## config.mk

```make
export PLATFORM = asap7
export DESIGN_NAME = dmem_arbiter
export DESIGN_NICKNAME = d
export VERILOG_FILES = /design/src/rtl/dmem_arbiter.sv
export SDC_FILE = /design/constraint.sdc
export NUM_CORES = 1
export LEC_CHECK = 0
export BUFFER_PORTS_ARGS = -buffer_cell BUFx2_ASAP7_75t_R
export CAP_MARGIN = 30
export CELL_PAD_IN_SITES_DETAIL_PLACEMENT = 0
export CELL_PAD_IN_SITES_GLOBAL_PLACEMENT = 1
export CORE_UTILIZATION = 35
export CORNER = TC
export CTS_BUF_LIST = BUFx4_ASAP7_75t_R BUFx8_ASAP7_75t_R BUFx16f_ASAP7_75t_R
export CTS_CLUSTER_DIAMETER = 50
export DETAILED_ROUTE_END_ITERATION = 10
export PLACE_DENSITY_LB_ADDON = 0.1
export RECOVER_POWER = 25
export SYNTH_ARGS = -nofsm -noshare
export SYNTH_HDL_FRONTEND = slang
export SYNTH_SLANG_ARGS = --single-unit
export TNS_END_PERCENT = 5
```

## constraint.sdc

```tcl
# times in ps, capacitances in fF
create_clock -name clk -period 660 [get_ports clk]
set_input_delay 99 -clock clk [delete_from_list [all_inputs] [get_ports clk]]
set_output_delay 99 -clock clk [all_outputs]
set_load 1 [all_outputs]
```

## src/rtl/dmem_arbiter.sv

```systemverilog
// Shares the single-port data memory between the CPU MEM stage and a debug/loader master.
// Define DMEM_ARB_STARVE_EN to add the DBG starvation counter and the forced-grant (FORCE) state.
module dmem_arbiter #(
    parameter int DBITS        = 32,
    parameter int DMEMADDRBITS = 16,
    parameter int DMEMWORDBITS = 2,
    parameter int STARVEMAX    = 4
) (
    input  logic                                 clk,
    input  logic                                 RESET_N,
    input  logic                                 cpu_req,
    input  logic                                 cpu_we,
    input  logic [DBITS-1:0]                     cpu_addr,
    input  logic [DBITS-1:0]                     cpu_wdata,
    output logic                                 cpu_stall,
    output logic [DBITS-1:0]                     cpu_rdata,
    output logic                                 cpu_rvalid,
    input  logic                                 dbg_req,
    input  logic                                 dbg_we,
    input  logic [DBITS-1:0]                     dbg_addr,
    input  logic [DBITS-1:0]                     dbg_wdata,
    output logic                                 dbg_gnt,
    output logic [DBITS-1:0]                     dbg_rdata,
    output logic                                 dbg_rvalid,
    output logic                                 mem_en,
    output logic                                 mem_we,
    output logic [DMEMADDRBITS-DMEMWORDBITS-1:0] mem_addr,
    output logic [DBITS-1:0]                     mem_wdata,
    input  logic [DBITS-1:0]                     mem_rdata
);

    logic cpu_io;
    logic cpu_mem;
    logic cpu_gnt;
    logic rd_pend_q;
    logic owner_q;          // 0 = CPU issued the pending read, 1 = DBG
    logic [DBITS-1:0] cpu_rdata_q;
    logic [DBITS-1:0] dbg_rdata_q;
    logic addr_unused;

    // The top 4 KiB page is memory-mapped I/O and never reaches the memory.
    assign cpu_io      = &cpu_addr[DBITS-1:12];
    assign cpu_mem     = cpu_req & ~cpu_io;
    assign addr_unused = ^{cpu_addr[DMEMWORDBITS-1:0], dbg_addr[DBITS-1:DMEMADDRBITS],
                           dbg_addr[DMEMWORDBITS-1:0]};

`ifdef DMEM_ARB_STARVE_EN
    localparam logic [0:0] ST_NORMAL  = 1'b0;
    localparam logic [0:0] ST_FORCE   = 1'b1;
    localparam logic [3:0] STARVE_LIM = 4'(STARVEMAX);

    logic [0:0] state_q, state_d;
    logic [3:0] starve_q, starve_d;

    always_comb begin
        cpu_gnt   = 1'b0;
        dbg_gnt   = 1'b0;
        cpu_stall = 1'b0;
        state_d   = ST_NORMAL;
        starve_d  = '0;
        if (state_q == ST_FORCE) begin
            dbg_gnt   = dbg_req;
            cpu_stall = cpu_mem;
        end else begin
            cpu_gnt = cpu_mem;
            dbg_gnt = dbg_req & ~cpu_mem;
        end
        if (dbg_req && !dbg_gnt) begin
            starve_d = (starve_q == STARVE_LIM) ? starve_q : starve_q + 4'd1;
        end
        // FORCE lasts exactly one cycle, so it never chains into another FORCE.
        if (state_q == ST_NORMAL && starve_d == STARVE_LIM) begin
            state_d = ST_FORCE;
        end
    end

    always_ff @(posedge clk) begin
        if (!RESET_N) begin
            state_q  <= ST_NORMAL;
            starve_q <= '0;
        end else begin
            state_q  <= state_d;
            starve_q <= starve_d;
        end
    end
`else
    logic [3:0] starve_unused;

    assign starve_unused = 4'(STARVEMAX);
    assign cpu_gnt       = cpu_mem;
    assign dbg_gnt       = dbg_req & ~cpu_mem;
    assign cpu_stall     = 1'b0;
`endif

    always_comb begin
        mem_en = cpu_gnt | dbg_gnt;
        if (dbg_gnt) begin
            mem_we    = dbg_we;
            mem_addr  = dbg_addr[DMEMADDRBITS-1:DMEMWORDBITS];
            mem_wdata = dbg_wdata;
        end else begin
            mem_we    = cpu_gnt & cpu_we;
            mem_addr  = cpu_addr[DMEMADDRBITS-1:DMEMWORDBITS];
            mem_wdata = cpu_wdata;
        end
    end

    assign cpu_rvalid = rd_pend_q & ~owner_q;
    assign dbg_rvalid = rd_pend_q & owner_q;
    // The memory word is on mem_rdata during the return cycle; the _q copies hold it afterwards.
    assign cpu_rdata  = cpu_rvalid ? mem_rdata : cpu_rdata_q;
    assign dbg_rdata  = dbg_rvalid ? mem_rdata : dbg_rdata_q;

    always_ff @(posedge clk) begin
        if (!RESET_N) begin
            rd_pend_q   <= 1'b0;
            owner_q     <= 1'b0;
            cpu_rdata_q <= '0;
            dbg_rdata_q <= '0;
        end else begin
            rd_pend_q <= mem_en & ~mem_we;
            if (mem_en && !mem_we) begin
                owner_q <= dbg_gnt;
            end
            if (cpu_rvalid) begin
                cpu_rdata_q <= mem_rdata;
            end
            if (dbg_rvalid) begin
                dbg_rdata_q <= mem_rdata;
            end
        end
    end

endmodule

```

==> run metrics, run 1 <==
outcome=completed; slew margin rel.=between 20% and 30%; Clock Path Buffers=2; area of the multi-input gates=around 33 um^2; # rows=47; post-placement cell area=roughly 75 um^2; Synth area leaders=DFFHQNx1 (33%), AO21x2 (11%), NOR2x1 (9.7%), OA211x2 (9.5%), OA21x2 (5.9%); top cell type by total area after synthesis=DFFHQNx1; worst slew pin tran=roughly 260 ps; Synth Cell Area=57.5 um^2; DR iter-0 viols=~160; Sink Count=66; most common cell after layout, fill and taps aside=BUFx2; final setup margin=between 100 and 150 ps; DRT Pass-1 Iters=4; class of the worst hold path=in -> reg; drt via density=around 6.5; clock-pin slew on the worst setup and hold paths=~22 ps; Resized Gates After CTS=0; critical path class=reg -> out; Worst-Skew Late Latency=61 ps; Yosys warnings=1; Crit path top cell by count=NOR2x1; critical path fanouts, max=36; flops & latches, synth=66; RSZ-0062 raised after global routing=no; total die area=220 um^2; TritonCTS Buffers=9; commonest non-fill, non-tap cells in the layout=BUFx2 (261), DFFHQNx1 (66), NOR2x1 (65), AO21x2 (60), OA211x2 (47); Initial Util=between 30% and 40%; Leakage=between 70 and 80 nW; RePlAce Congestion=about 0.57; IO buf count=260; Core Region=approximately 160 um^2; share of layout cells above drive strength 1=71.4%; ys flop type=DFFHQNx1; drt wl/cell=~2.1 um; CP Data Required Time=roughly 560 ps; num ports=282; antenna viol nets, final=0; clock root buffer=BUFx4; final setup violation count=0; die height=~15 um; DRT Wirelength=approximately 1600 um; H-Tree Level Count=3; Final min period=approximately 560 ps; CTS tree=built; via count=between 5,000 and 6,000; area delta synth->final=32.8%; largest net degree at the start of global routing=69; Hold Buf Count CTS=0; die width=between 10 and 15 um; Post-Syn Nets=623; Syn Inst Count=around 460; Pwr per Cell Area=around 3700 mW/mm^2; Final period util=between 80 and 90%; Ant. Diodes=0; number of global-route vias before repair=5,026; Finished Cell Area=between 70 and 80 um^2; filler cell count=900; Synth top area share=between 30% and 40%; GRT Resource Usage Total=around 8.9%; Syn Area/Cell=~0.13 um^2; first-pass GRT wire length=approximately 2400 um; Peak VDD IR=~0.0012 V; Register Area=~19 um^2; CP endpoint kind=primary output; final net count=around 860; post-synthesis sequential area ratio=about 33%; HPWL Detailed=roughly 1200 um; Fin Setup TNS=0 ps; fmax=between 1500 and 2000 MHz; DP Worst Slack=between 200 and 250 ps; final hold vios=0; Crit path largest cell delay=~120 ps; fin. max-slew vios=0; CP arrival=459 ps; synth unique cells=23; global route overflow=0; crit path max-delay cell type=NOR2x1; delay-heaviest family, CP=simple AND/OR/NAND/NOR gates; Setup Fix Bufs, Post-CTS=0; Residual DRC=0; async set or reset register ratio after synthesis=0%; Final Skew=between 3 and 4 ps; WP buf/inv=2; critical path launch point type=register; crit path cell chain=NOR2x1, BUFx3, NOR2x1, AO21x2, BUFx2; MaxCap Viol Count=0
## tightest hold or removal path: stages
cell and delay [ps]:
BUFx2 16, INVx1 7, AO32x1 23
## synthesized netlist by cell type, types with 2 or more instances
cell,count
AND3x1,33
BUFx12f,5
BUFx3,5
INVx1,5
OAI21x1,2
OA211x2,47
AO21x2,60
BUFx4f,3
NAND2x1,2
AO21x1,21
DFFHQNx1,66
BUFx2,26
AND4x2,3
OA21x2,33
AND4x1,2
NOR2x1,64
OR2x2,33
BUFx6f,6
NAND3x2,2
AND2x2,36
## routing by layer
metal	vias up	part of all wire, %	track usage, %	wire [um]
M1	2041	-	-	-
M2	2551	35	17.3	571
M3	360	40	15.0	663
M4	147	15	7.15	254
M5	0	9.2	5.20	151
M6	0	0	0	0
M7	-	0	0	0
## state kept, by name (all words and copies together) (netlist names)
register and cells:
rd_pend_q 1, dbg_rdata_q 32, owner_q 1, cpu_rdata_q 32
## area by class of cell
class                      count  area share (%)
clock buffer                  11            1.66
clock inverter                 4           0.420
tap                           94            3.59
tie                            1          0.0573
timing repair buffer         266            25.5
multi-input combinational    340            43.3
inverter                       5           0.286
sequential                    66            25.2
## worst paths after layout
kind	cells past startpoint	from	slack [ps]	end
setup / recovery	5	owner_q	102	dbg_rdata[2]
hold / removal	3	cpu_we	70	rd_pend_q
setup reg to reg	5	owner_q	259	dbg_rdata_q[2]
hold reg to reg	2	cpu_rdata_q[31]	74	cpu_rdata_q[31]
## power breakdown
group          total, mW  leakage [nW]  internal, mW  switching (mW)
clock             0.0814          1.91        0.0372          0.0442
sequential         0.125          14.5         0.123         0.00175
combinational     0.0739          58.1        0.0448          0.0291
## logic make-up after synthesis
group / synth area share, %
AO/OA/AOI/OAI: 29.8
buffers and inverters: 8.85
flip-flops: 33.5
other: 0.0760
AND/OR/NAND/NOR: 27.8
## through the flow
step	std cells	utilization, %	hold WS, ps	power [mW]
floorplan	457	-	72.2	0.172
global placement	772	46.3	74.3	0.204
detailed placement	772	46.3	74.1	0.204
CTS	787	47.3	65.9	0.282
global route	787	47.2	64.9	0.289
finish	787	47.2	70.1	0.280
No activity file was read; power rests on OpenSTA's default activity.
==> run 2, diff against run 1 <==
--- a/config.mk
+++ b/config.mk
@@ -5,11 +5,12 @@
 export SDC_FILE = /design/constraint.sdc
 export NUM_CORES = 1
 export LEC_CHECK = 0
+export ABC_AREA = 1
 export BUFFER_PORTS_ARGS = -buffer_cell BUFx2_ASAP7_75t_R
 export CAP_MARGIN = 30
 export CELL_PAD_IN_SITES_DETAIL_PLACEMENT = 0
 export CELL_PAD_IN_SITES_GLOBAL_PLACEMENT = 1
-export CORE_UTILIZATION = 35
+export CORE_UTILIZATION = 31
 export CORNER = TC
 export CTS_BUF_LIST = BUFx4_ASAP7_75t_R BUFx8_ASAP7_75t_R BUFx16f_ASAP7_75t_R
 export CTS_CLUSTER_DIAMETER = 50
==> constraint.sdc (replaced) <==
# times in ps, capacitances in fF
create_clock -name clk -period 538 [get_ports clk]
set_input_delay 80.7 -clock clk [delete_from_list [all_inputs] [get_ports clk]]
set_output_delay 80.7 -clock clk [all_outputs]
set_load 1 [all_outputs]
==> run 2 against run 1 <==
Against the previous run:
- clock-buffer cell count down 2
- critical path depth up 1
- clock skew up 0.13 ps
- wire length down 9.4%
- critical endpoint is now cpu_rdata[2]
- core utilization down 3.4 points
- highest routed layer unchanged
- sequential cell count unchanged
- via count down 11%
- sequential share of layout area up 1.6 points
- area after synthesis down 9.5%
- synthesized cell count down 6.6%
- combinational power up 15%
- register-to-register slack about the same
==> run metrics, run 2 <==
Routed M4 length=212 um (was 254 um); fmax=2380 MHz; synth unique cells=20 (was 23); die width=15.0 um (was 14.8 um); worst slew pin tran=210 ps (was 255 ps); Ant. Diodes=0 (unchanged); Syn Area/Cell=0.122 um^2 (was 0.126 um^2); DRT M2 WL=512 um (was 571 um); Crit path largest cell delay=86 ps (was 124 ps); Clock Path Buffers=2 (unchanged); delay-heaviest family, CP=buffers and inverters (was simple AND/OR/NAND/NOR gates); critical path class=reg -> out (unchanged); Fin Setup TNS=0 ps (unchanged); GRT Resource Usage Total=8.01% (was 8.93%); drt wl/cell=1.94 um (was 2.09 um); global route overflow=0 (unchanged); Residual DRC=0 (unchanged); via count=4,540 (was 5,099); CP endpoint kind=primary output (unchanged); M3 wire len=573 um (was 663 um); Resized Gates After CTS=0 (unchanged); Clock Power Share=26.3% (was 29.1%); Sw Ratio=27.9% (was 26.8%); Yosys warnings=1 (unchanged); Int Pwr=0.233 mW (was 0.205 mW); Synth Cell Area=52.1 um^2 (was 57.5 um^2); critical path launch point type=register (unchanged); H-Tree Level Count=3 (unchanged); WP buf/inv=3 (was 2); final hold vios=0 (unchanged); ys flop type=DFFHQNx1 (unchanged); Logic pwr share=26.3% (was 26.4%); Setup Fix Bufs, Post-CTS=0 (unchanged); total die area=224 um^2 (was 220 um^2); crit path cell chain=INVx1, NOR2x1, BUFx2, NOR2x1, AO21x1, BUFx2 (was NOR2x1, BUFx3, NOR2x1, AO21x2, BUFx2); CP arrival=339 ps (was 459 ps); RePlAce Congestion=0.557 (was 0.567); Net Sw Power=0.0903 mW (was 0.0750 mW); Top Registers=cpu_rdata_q x32, dbg_rdata_q x32 (unchanged); Hold Buf Count CTS=0 (unchanged); Leakage=68.4 nW (was 74.6 nW); class of the worst hold path=in -> reg (unchanged); top cell type by total area after synthesis=DFFHQNx1 (unchanged); DRT Pass-1 Iters=4 (unchanged); Post-Syn Nets=593 (was 623); fin. max-slew vios=0 (unchanged); async set or reset register ratio after synthesis=0% (unchanged); most common cell after layout, fill and taps aside=BUFx2 (unchanged); IO buf count=260 (unchanged); largest net degree at the start of global routing=66 (was 69); Sink Count=66 (unchanged); Final Skew=3.47 ps (was 3.34 ps); num ports=282 (unchanged); critical path fanouts, max=40 (was 36); Final period util=~78%; Sequential Power Share=47.3% (was 44.5%); outcome=completed (unchanged); cell with the most instances after synthesis=NOR2x1 (was DFFHQNx1); CTS tree=built (unchanged); Core Region=164 um^2 (was 162 um^2); antenna viol nets, final=0 (unchanged); drt via density=5.93 (was 6.48); HPWL Detailed=1180 um (was 1240 um); flops & latches, synth=66 (unchanged); post-synthesis sequential area ratio=37.0% (was 33.5%); Final min period=~420 ps; number of global-route vias before repair=4,682 (was 5,026); share of layout cells above drive strength 1=57.8% (was 71.4%); Worst-Skew Late Latency=62 ps (was 61 ps); clock-pin slew on the worst setup and hold paths=21 ps (was 22 ps); die height=15.0 um (was 14.8 um); final net count=833 (was 855); Synth top area share=37.0% (was 33.5%); crit path max-delay cell type=BUFx2 (was NOR2x1); RSZ-0062 raised after global routing=no (unchanged); commonest non-fill, non-tap cells in the layout=BUFx2 (264), NOR2x1 (73), AO21x1 (70), DFFHQNx1 (66), AND2x2 (64) (was BUFx2 (261), DFFHQNx1 (66), NOR2x1 (65), AO21x2 (60), OA211x2 (47)); MaxCap Viol Count=0 (unchanged); area delta synth->final=37.8% (was 32.8%); commonest cells in the netlist=NOR2x1 (73), AO21x1 (70), DFFHQNx1 (66), AND2x2 (64), AND3x1 (46) (was DFFHQNx1 (66), NOR2x1 (64), AO21x2 (60), OA211x2 (47), AND2x2 (36)); TritonCTS Buffers=9 (unchanged); Syn Inst Count=427 (was 457); slew margin rel.=34.4% (was 20.3%); Initial Util=31.8% (was 35.6%); Peak VDD IR=0.00121 V (was 0.00115 V); Pwr per Cell Area=4510 mW/mm^2 (was 3660 mW/mm^2); DRT Wirelength=1490 um (was 1640 um); first-pass GRT wire length=2270 um (was 2440 um); Synth area leaders=DFFHQNx1 (37%), NOR2x1 (12%), AO21x1 (12%), AND2x2 (11%), AO21x2 (7.8%) (was DFFHQNx1 (33%), AO21x2 (11%), NOR2x1 (9.7%), OA211x2 (9.5%), OA21x2 (5.9%)); clock root buffer=BUFx4 (unchanged); DR iter-0 viols=112 (was 164); CP Data Required Time=457 ps (was 561 ps); final setup violation count=0 (unchanged); # rows=47 (unchanged); worst hold margin=54.0 ps (was 70.1 ps)
run 2: metrics by stage:
stage	std cells	util (%)	area (um^2)	setup WS, ps	total power [mW]
after global placement	750	43.0	70.5	133	0.245
after detailed placement	750	43.0	70.5	129	0.245
after floorplan	427	-	52.1	220	0.209
after CTS	765	43.9	71.8	129	0.327
final	765	43.8	71.8	118	0.323
after global routing	765	43.8	71.8	96.2	0.335
run 2: cell type report:
type,count,area [um^2]
inverters,8,0.365
multi-input cells,315,28.6
fillers,895,92.0
clock buffers,9,0.919
repair buffers,266,19.4
well taps,94,2.74
flip-flops and latches,66,19.2
tie cells,1,0.0437
clock inverters,6,0.408
run 2: cells by family after synthesis:
kind of cell    Yosys count  share of synthesized area [%]
compound gates          115                           20.7
buf+inv                  45                           8.01
flops                    66                           37.0
other cells               1                         0.0840
simple gates            200                           34.2
run 2: layer usage:
layer / share of wire, % / vias up / global-route usage [%]
M3: 39 / 324 / 13.4
M2: 34 / 2170 / 14.7
M4: 14 / 166 / 6.05
M7: 0 / - / 0
M5: 13 / 0 / 6.04
M1: - / 1880 / -
M6: 0 / 0 / 0
run 2: worst register-to-register path, delay by kind of cell (launching register included):
| family | cells | stage delay [ps] |
|---|---|---|
| buffers and inverters | 2 | 106 |
| and+or+nand+nor | 3 | 83 |
| DFF | 1 | 58 |
| AOI/OAI and AO/OA | 1 | 30 |
run 2: power by group through the flow:
stage	combinational [mW]	clock (mW)	sequential, mW
global route	0.0899	0.0924	0.153
finish	0.0852	0.0851	0.153
global placement	0.0856	0	0.159
detailed placement	0.0860	0	0.159
floorplan	0.0496	0	0.159
CTS	0.0863	0.0877	0.153
run 2: final timing paths:
check                from              to  cells after the start  slack, ps
hold / removal     cpu_we       rd_pend_q                      4         54
hold reg to reg   owner_q         owner_q                      3         73
setup reg to reg  owner_q  cpu_rdata_q[2]                      6        258
setup / recovery  owner_q    cpu_rdata[2]                      6        118
==> run 3, diff against run 2 <==
--- a/config.mk
+++ b/config.mk
@@ -5,12 +5,12 @@
 export SDC_FILE = /design/constraint.sdc
 export NUM_CORES = 1
 export LEC_CHECK = 0
-export ABC_AREA = 1
+export ABC_AREA = 0
 export BUFFER_PORTS_ARGS = -buffer_cell BUFx2_ASAP7_75t_R
 export CAP_MARGIN = 30
 export CELL_PAD_IN_SITES_DETAIL_PLACEMENT = 0
 export CELL_PAD_IN_SITES_GLOBAL_PLACEMENT = 1
-export CORE_UTILIZATION = 31
+export CORE_UTILIZATION = 33
 export CORNER = TC
 export CTS_BUF_LIST = BUFx4_ASAP7_75t_R BUFx8_ASAP7_75t_R BUFx16f_ASAP7_75t_R
 export CTS_CLUSTER_DIAMETER = 50
==> constraint.sdc (replaced) <==
# times in ps, capacitances in fF
create_clock -name clk -period 400 [get_ports clk]
set_input_delay 60 -clock clk [delete_from_list [all_inputs] [get_ports clk]]
set_output_delay 60 -clock clk [all_outputs]
set_load 1 [all_outputs]
==> run 3 against run 2 <==
Against the previous run:
- clock skew grew 0.20 ps
- via count grew 14%
- critical path depth fell by 1
- combinational power is 44% higher
- power is 50% higher
- clock power up 83%
- final cell count increased by 3.9%
- critical endpoint is now cpu_rdata[5]
- die area up 3.2%
- hold slack got worse by 26 ps
- worst setup slack lost 99 ps
- design area up 8.1%
- sequential share of layout area is 2.0 points lower
==> run metrics, run 3 (synthesized netlist as in run 1, its figures left out) <==
DRT M2 WL=588 um (was 512 um); critical path fanouts, max=24 (was 40); clock-pin slew on the worst setup and hold paths=21 ps (about the same); Final period util=approximately 95%; Pwr per Cell Area=6240 mW/mm^2 (was 4510 mW/mm^2); M3 wire len=689 um (was 573 um); outcome=completed (unchanged); Clock Path Buffers=2 (unchanged); # rows=48 (was 47); final setup violation count=0 (unchanged); largest net degree at the start of global routing=66 (unchanged); fin. max-slew vios=0 (unchanged); critical path class=reg -> out (unchanged); filler cell count=967 (was 895); Reg2Reg Depth=5 (was 6); Hold Buf Count CTS=0 (unchanged); HPWL Detailed=1290 um (was 1180 um); DR iter-0 viols=84 (was 112); num ports=282 (unchanged); Leakage=77.1 nW (was 68.4 nW); class of the worst hold path=in -> reg (unchanged); Initial Util=33.7% (was 31.8%); drt wl/cell=2.12 um (was 1.94 um); die height=15.2 um (was 15.0 um); fmax=about 2600 MHz; GRT Resource Usage Total=8.74% (was 8.01%); worst hold margin=28.1 ps (was 54.0 ps); slew margin rel.=58.4% (was 34.4%); CTS tree=built (unchanged); most common cell after layout, fill and taps aside=BUFx2 (unchanged); Top Registers=cpu_rdata_q x32, dbg_rdata_q x32 (unchanged); Ant. Diodes=0 (unchanged); CP arrival=321 ps (was 339 ps); CP endpoint kind=primary output (unchanged); Setup Fix Bufs, Post-CTS=0 (unchanged); total die area=231 um^2 (was 224 um^2); critical path launch point type=register (unchanged); first-pass GRT wire length=2540 um (was 2270 um); TritonCTS Buffers=9 (unchanged); MaxCap Viol Count=0 (unchanged); Routed M4 length=242 um (was 212 um); number of global-route vias before repair=5,058 (was 4,682); Peak VDD IR=0.00236 V (was 0.00121 V); final hold vios=0 (unchanged); hold depth=3 (was 4); IO buf count=260 (unchanged); DRT Wirelength=1680 um (was 1490 um); DRT Pass-1 Iters=4 (unchanged); Final min period=about 380 ps; via count=5,194 (was 4,540); worst slew pin tran=133 ps (was 210 ps); share of layout cells above drive strength 1=72.0% (was 57.8%); CP Data Required Time=340 ps (was 457 ps); antenna viol nets, final=0 (unchanged); commonest non-fill, non-tap cells in the layout=BUFx2 (261), DFFHQNx1 (65), NOR2x1 (64), AO21x2 (60), OA211x2 (47) (was BUFx2 (264), NOR2x1 (73), AO21x1 (70), DFFHQNx1 (66), AND2x2 (64)); Fin Setup TNS=0 ps (unchanged); clock root buffer=BUFx4 (unchanged); area delta synth->final=34.9% (was 37.8%); Core Region=171 um^2 (was 164 um^2); Sink Count=66 (unchanged); global route overflow=0 (unchanged); Worst-Skew Late Latency=63 ps (was 62 ps); RSZ-0062 raised after global routing=no (unchanged); Residual DRC=0 (unchanged); RePlAce Congestion=0.562 (was 0.557); uppermost layer routed=M5 (unchanged); H-Tree Level Count=3 (unchanged); drt via density=6.53 (was 5.93); Final Skew=3.66 ps (was 3.47 ps); final net count=861 (was 833); die width=15.2 um (was 15.0 um)
## run 3: cell count changes in the layout (fill, tap and decap cells not counted), moves of 13 or more
| cell | previous run | this run |
|---|---|---|
| OA211x2 | 0 | 47 |
| AO21x2 | 40 | 60 |
| AND3x1 | 46 | 33 |
| OR2x2 | 0 | 33 |
| AO21x1 | 70 | 21 |
| OA21x2 | 0 | 33 |
| AND2x2 | 64 | 36 |
## run 3: final timing paths
check / startpoint / end / slack, ps
hold reg to reg: cpu_rdata_q[28] / cpu_rdata_q[28] / 74
setup reg to reg: owner_q / dbg_rdata_q[15] / 143
hold / removal: cpu_we / rd_pend_q / 28
setup / recovery: owner_q / cpu_rdata[5] / 19
## run 3: critical path: stages, from the launching register on
cell and delay, ps:
DFFHQNx2 86, AND2x2 54, BUFx6f 38, NOR2x1 22
OR2x2 25, BUFx2 18
## run 3: metal layers
metal  GRT usage, %  vias up
M6                0        0
M5             5.29        0
M1                -     2053
M4             6.32      151
M3             15.0      402
M2             17.0     2588
M7                0        -
## run 3: cell type report
class                   instances  area (um^2)  area share [%]
clock buffers                  12         1.74            2.24
clock inverters                 3        0.190           0.244
inverters                       5        0.219           0.282
multi-input cells             340         33.1            42.7
flip-flops and latches         66         19.3            24.8
well taps                      96         2.80            3.61
tie cells                       1       0.0437          0.0564
repair buffers                272         20.2            26.1
## run 3: stage by stage
step,power (mW),std cells,setup slack (ps),instance area (um^2),utilization [%]
after floorplan,0.285,457,124,57.5,-
after global placement,0.337,780,47.0,75.7,44.3
after detailed placement,0.338,780,46.0,75.7,44.3
after CTS,0.489,795,2.83,77.6,45.4
after global routing,0.500,795,1.57,77.6,45.4
final,0.485,795,19.2,77.6,45.4
## run 3: report_power, final
part,internal [mW],switching [mW]
sequential,0.203,0.00303
clock,0.0845,0.0718
combinational,0.0745,0.0482
## run 3: what timing repair did
action | 4_1_cts | 5_1_grt
endpoints found under the setup margin | 0 | 24
resized for setup | 0 | 1
endpoints found under the hold margin | 0 | 0
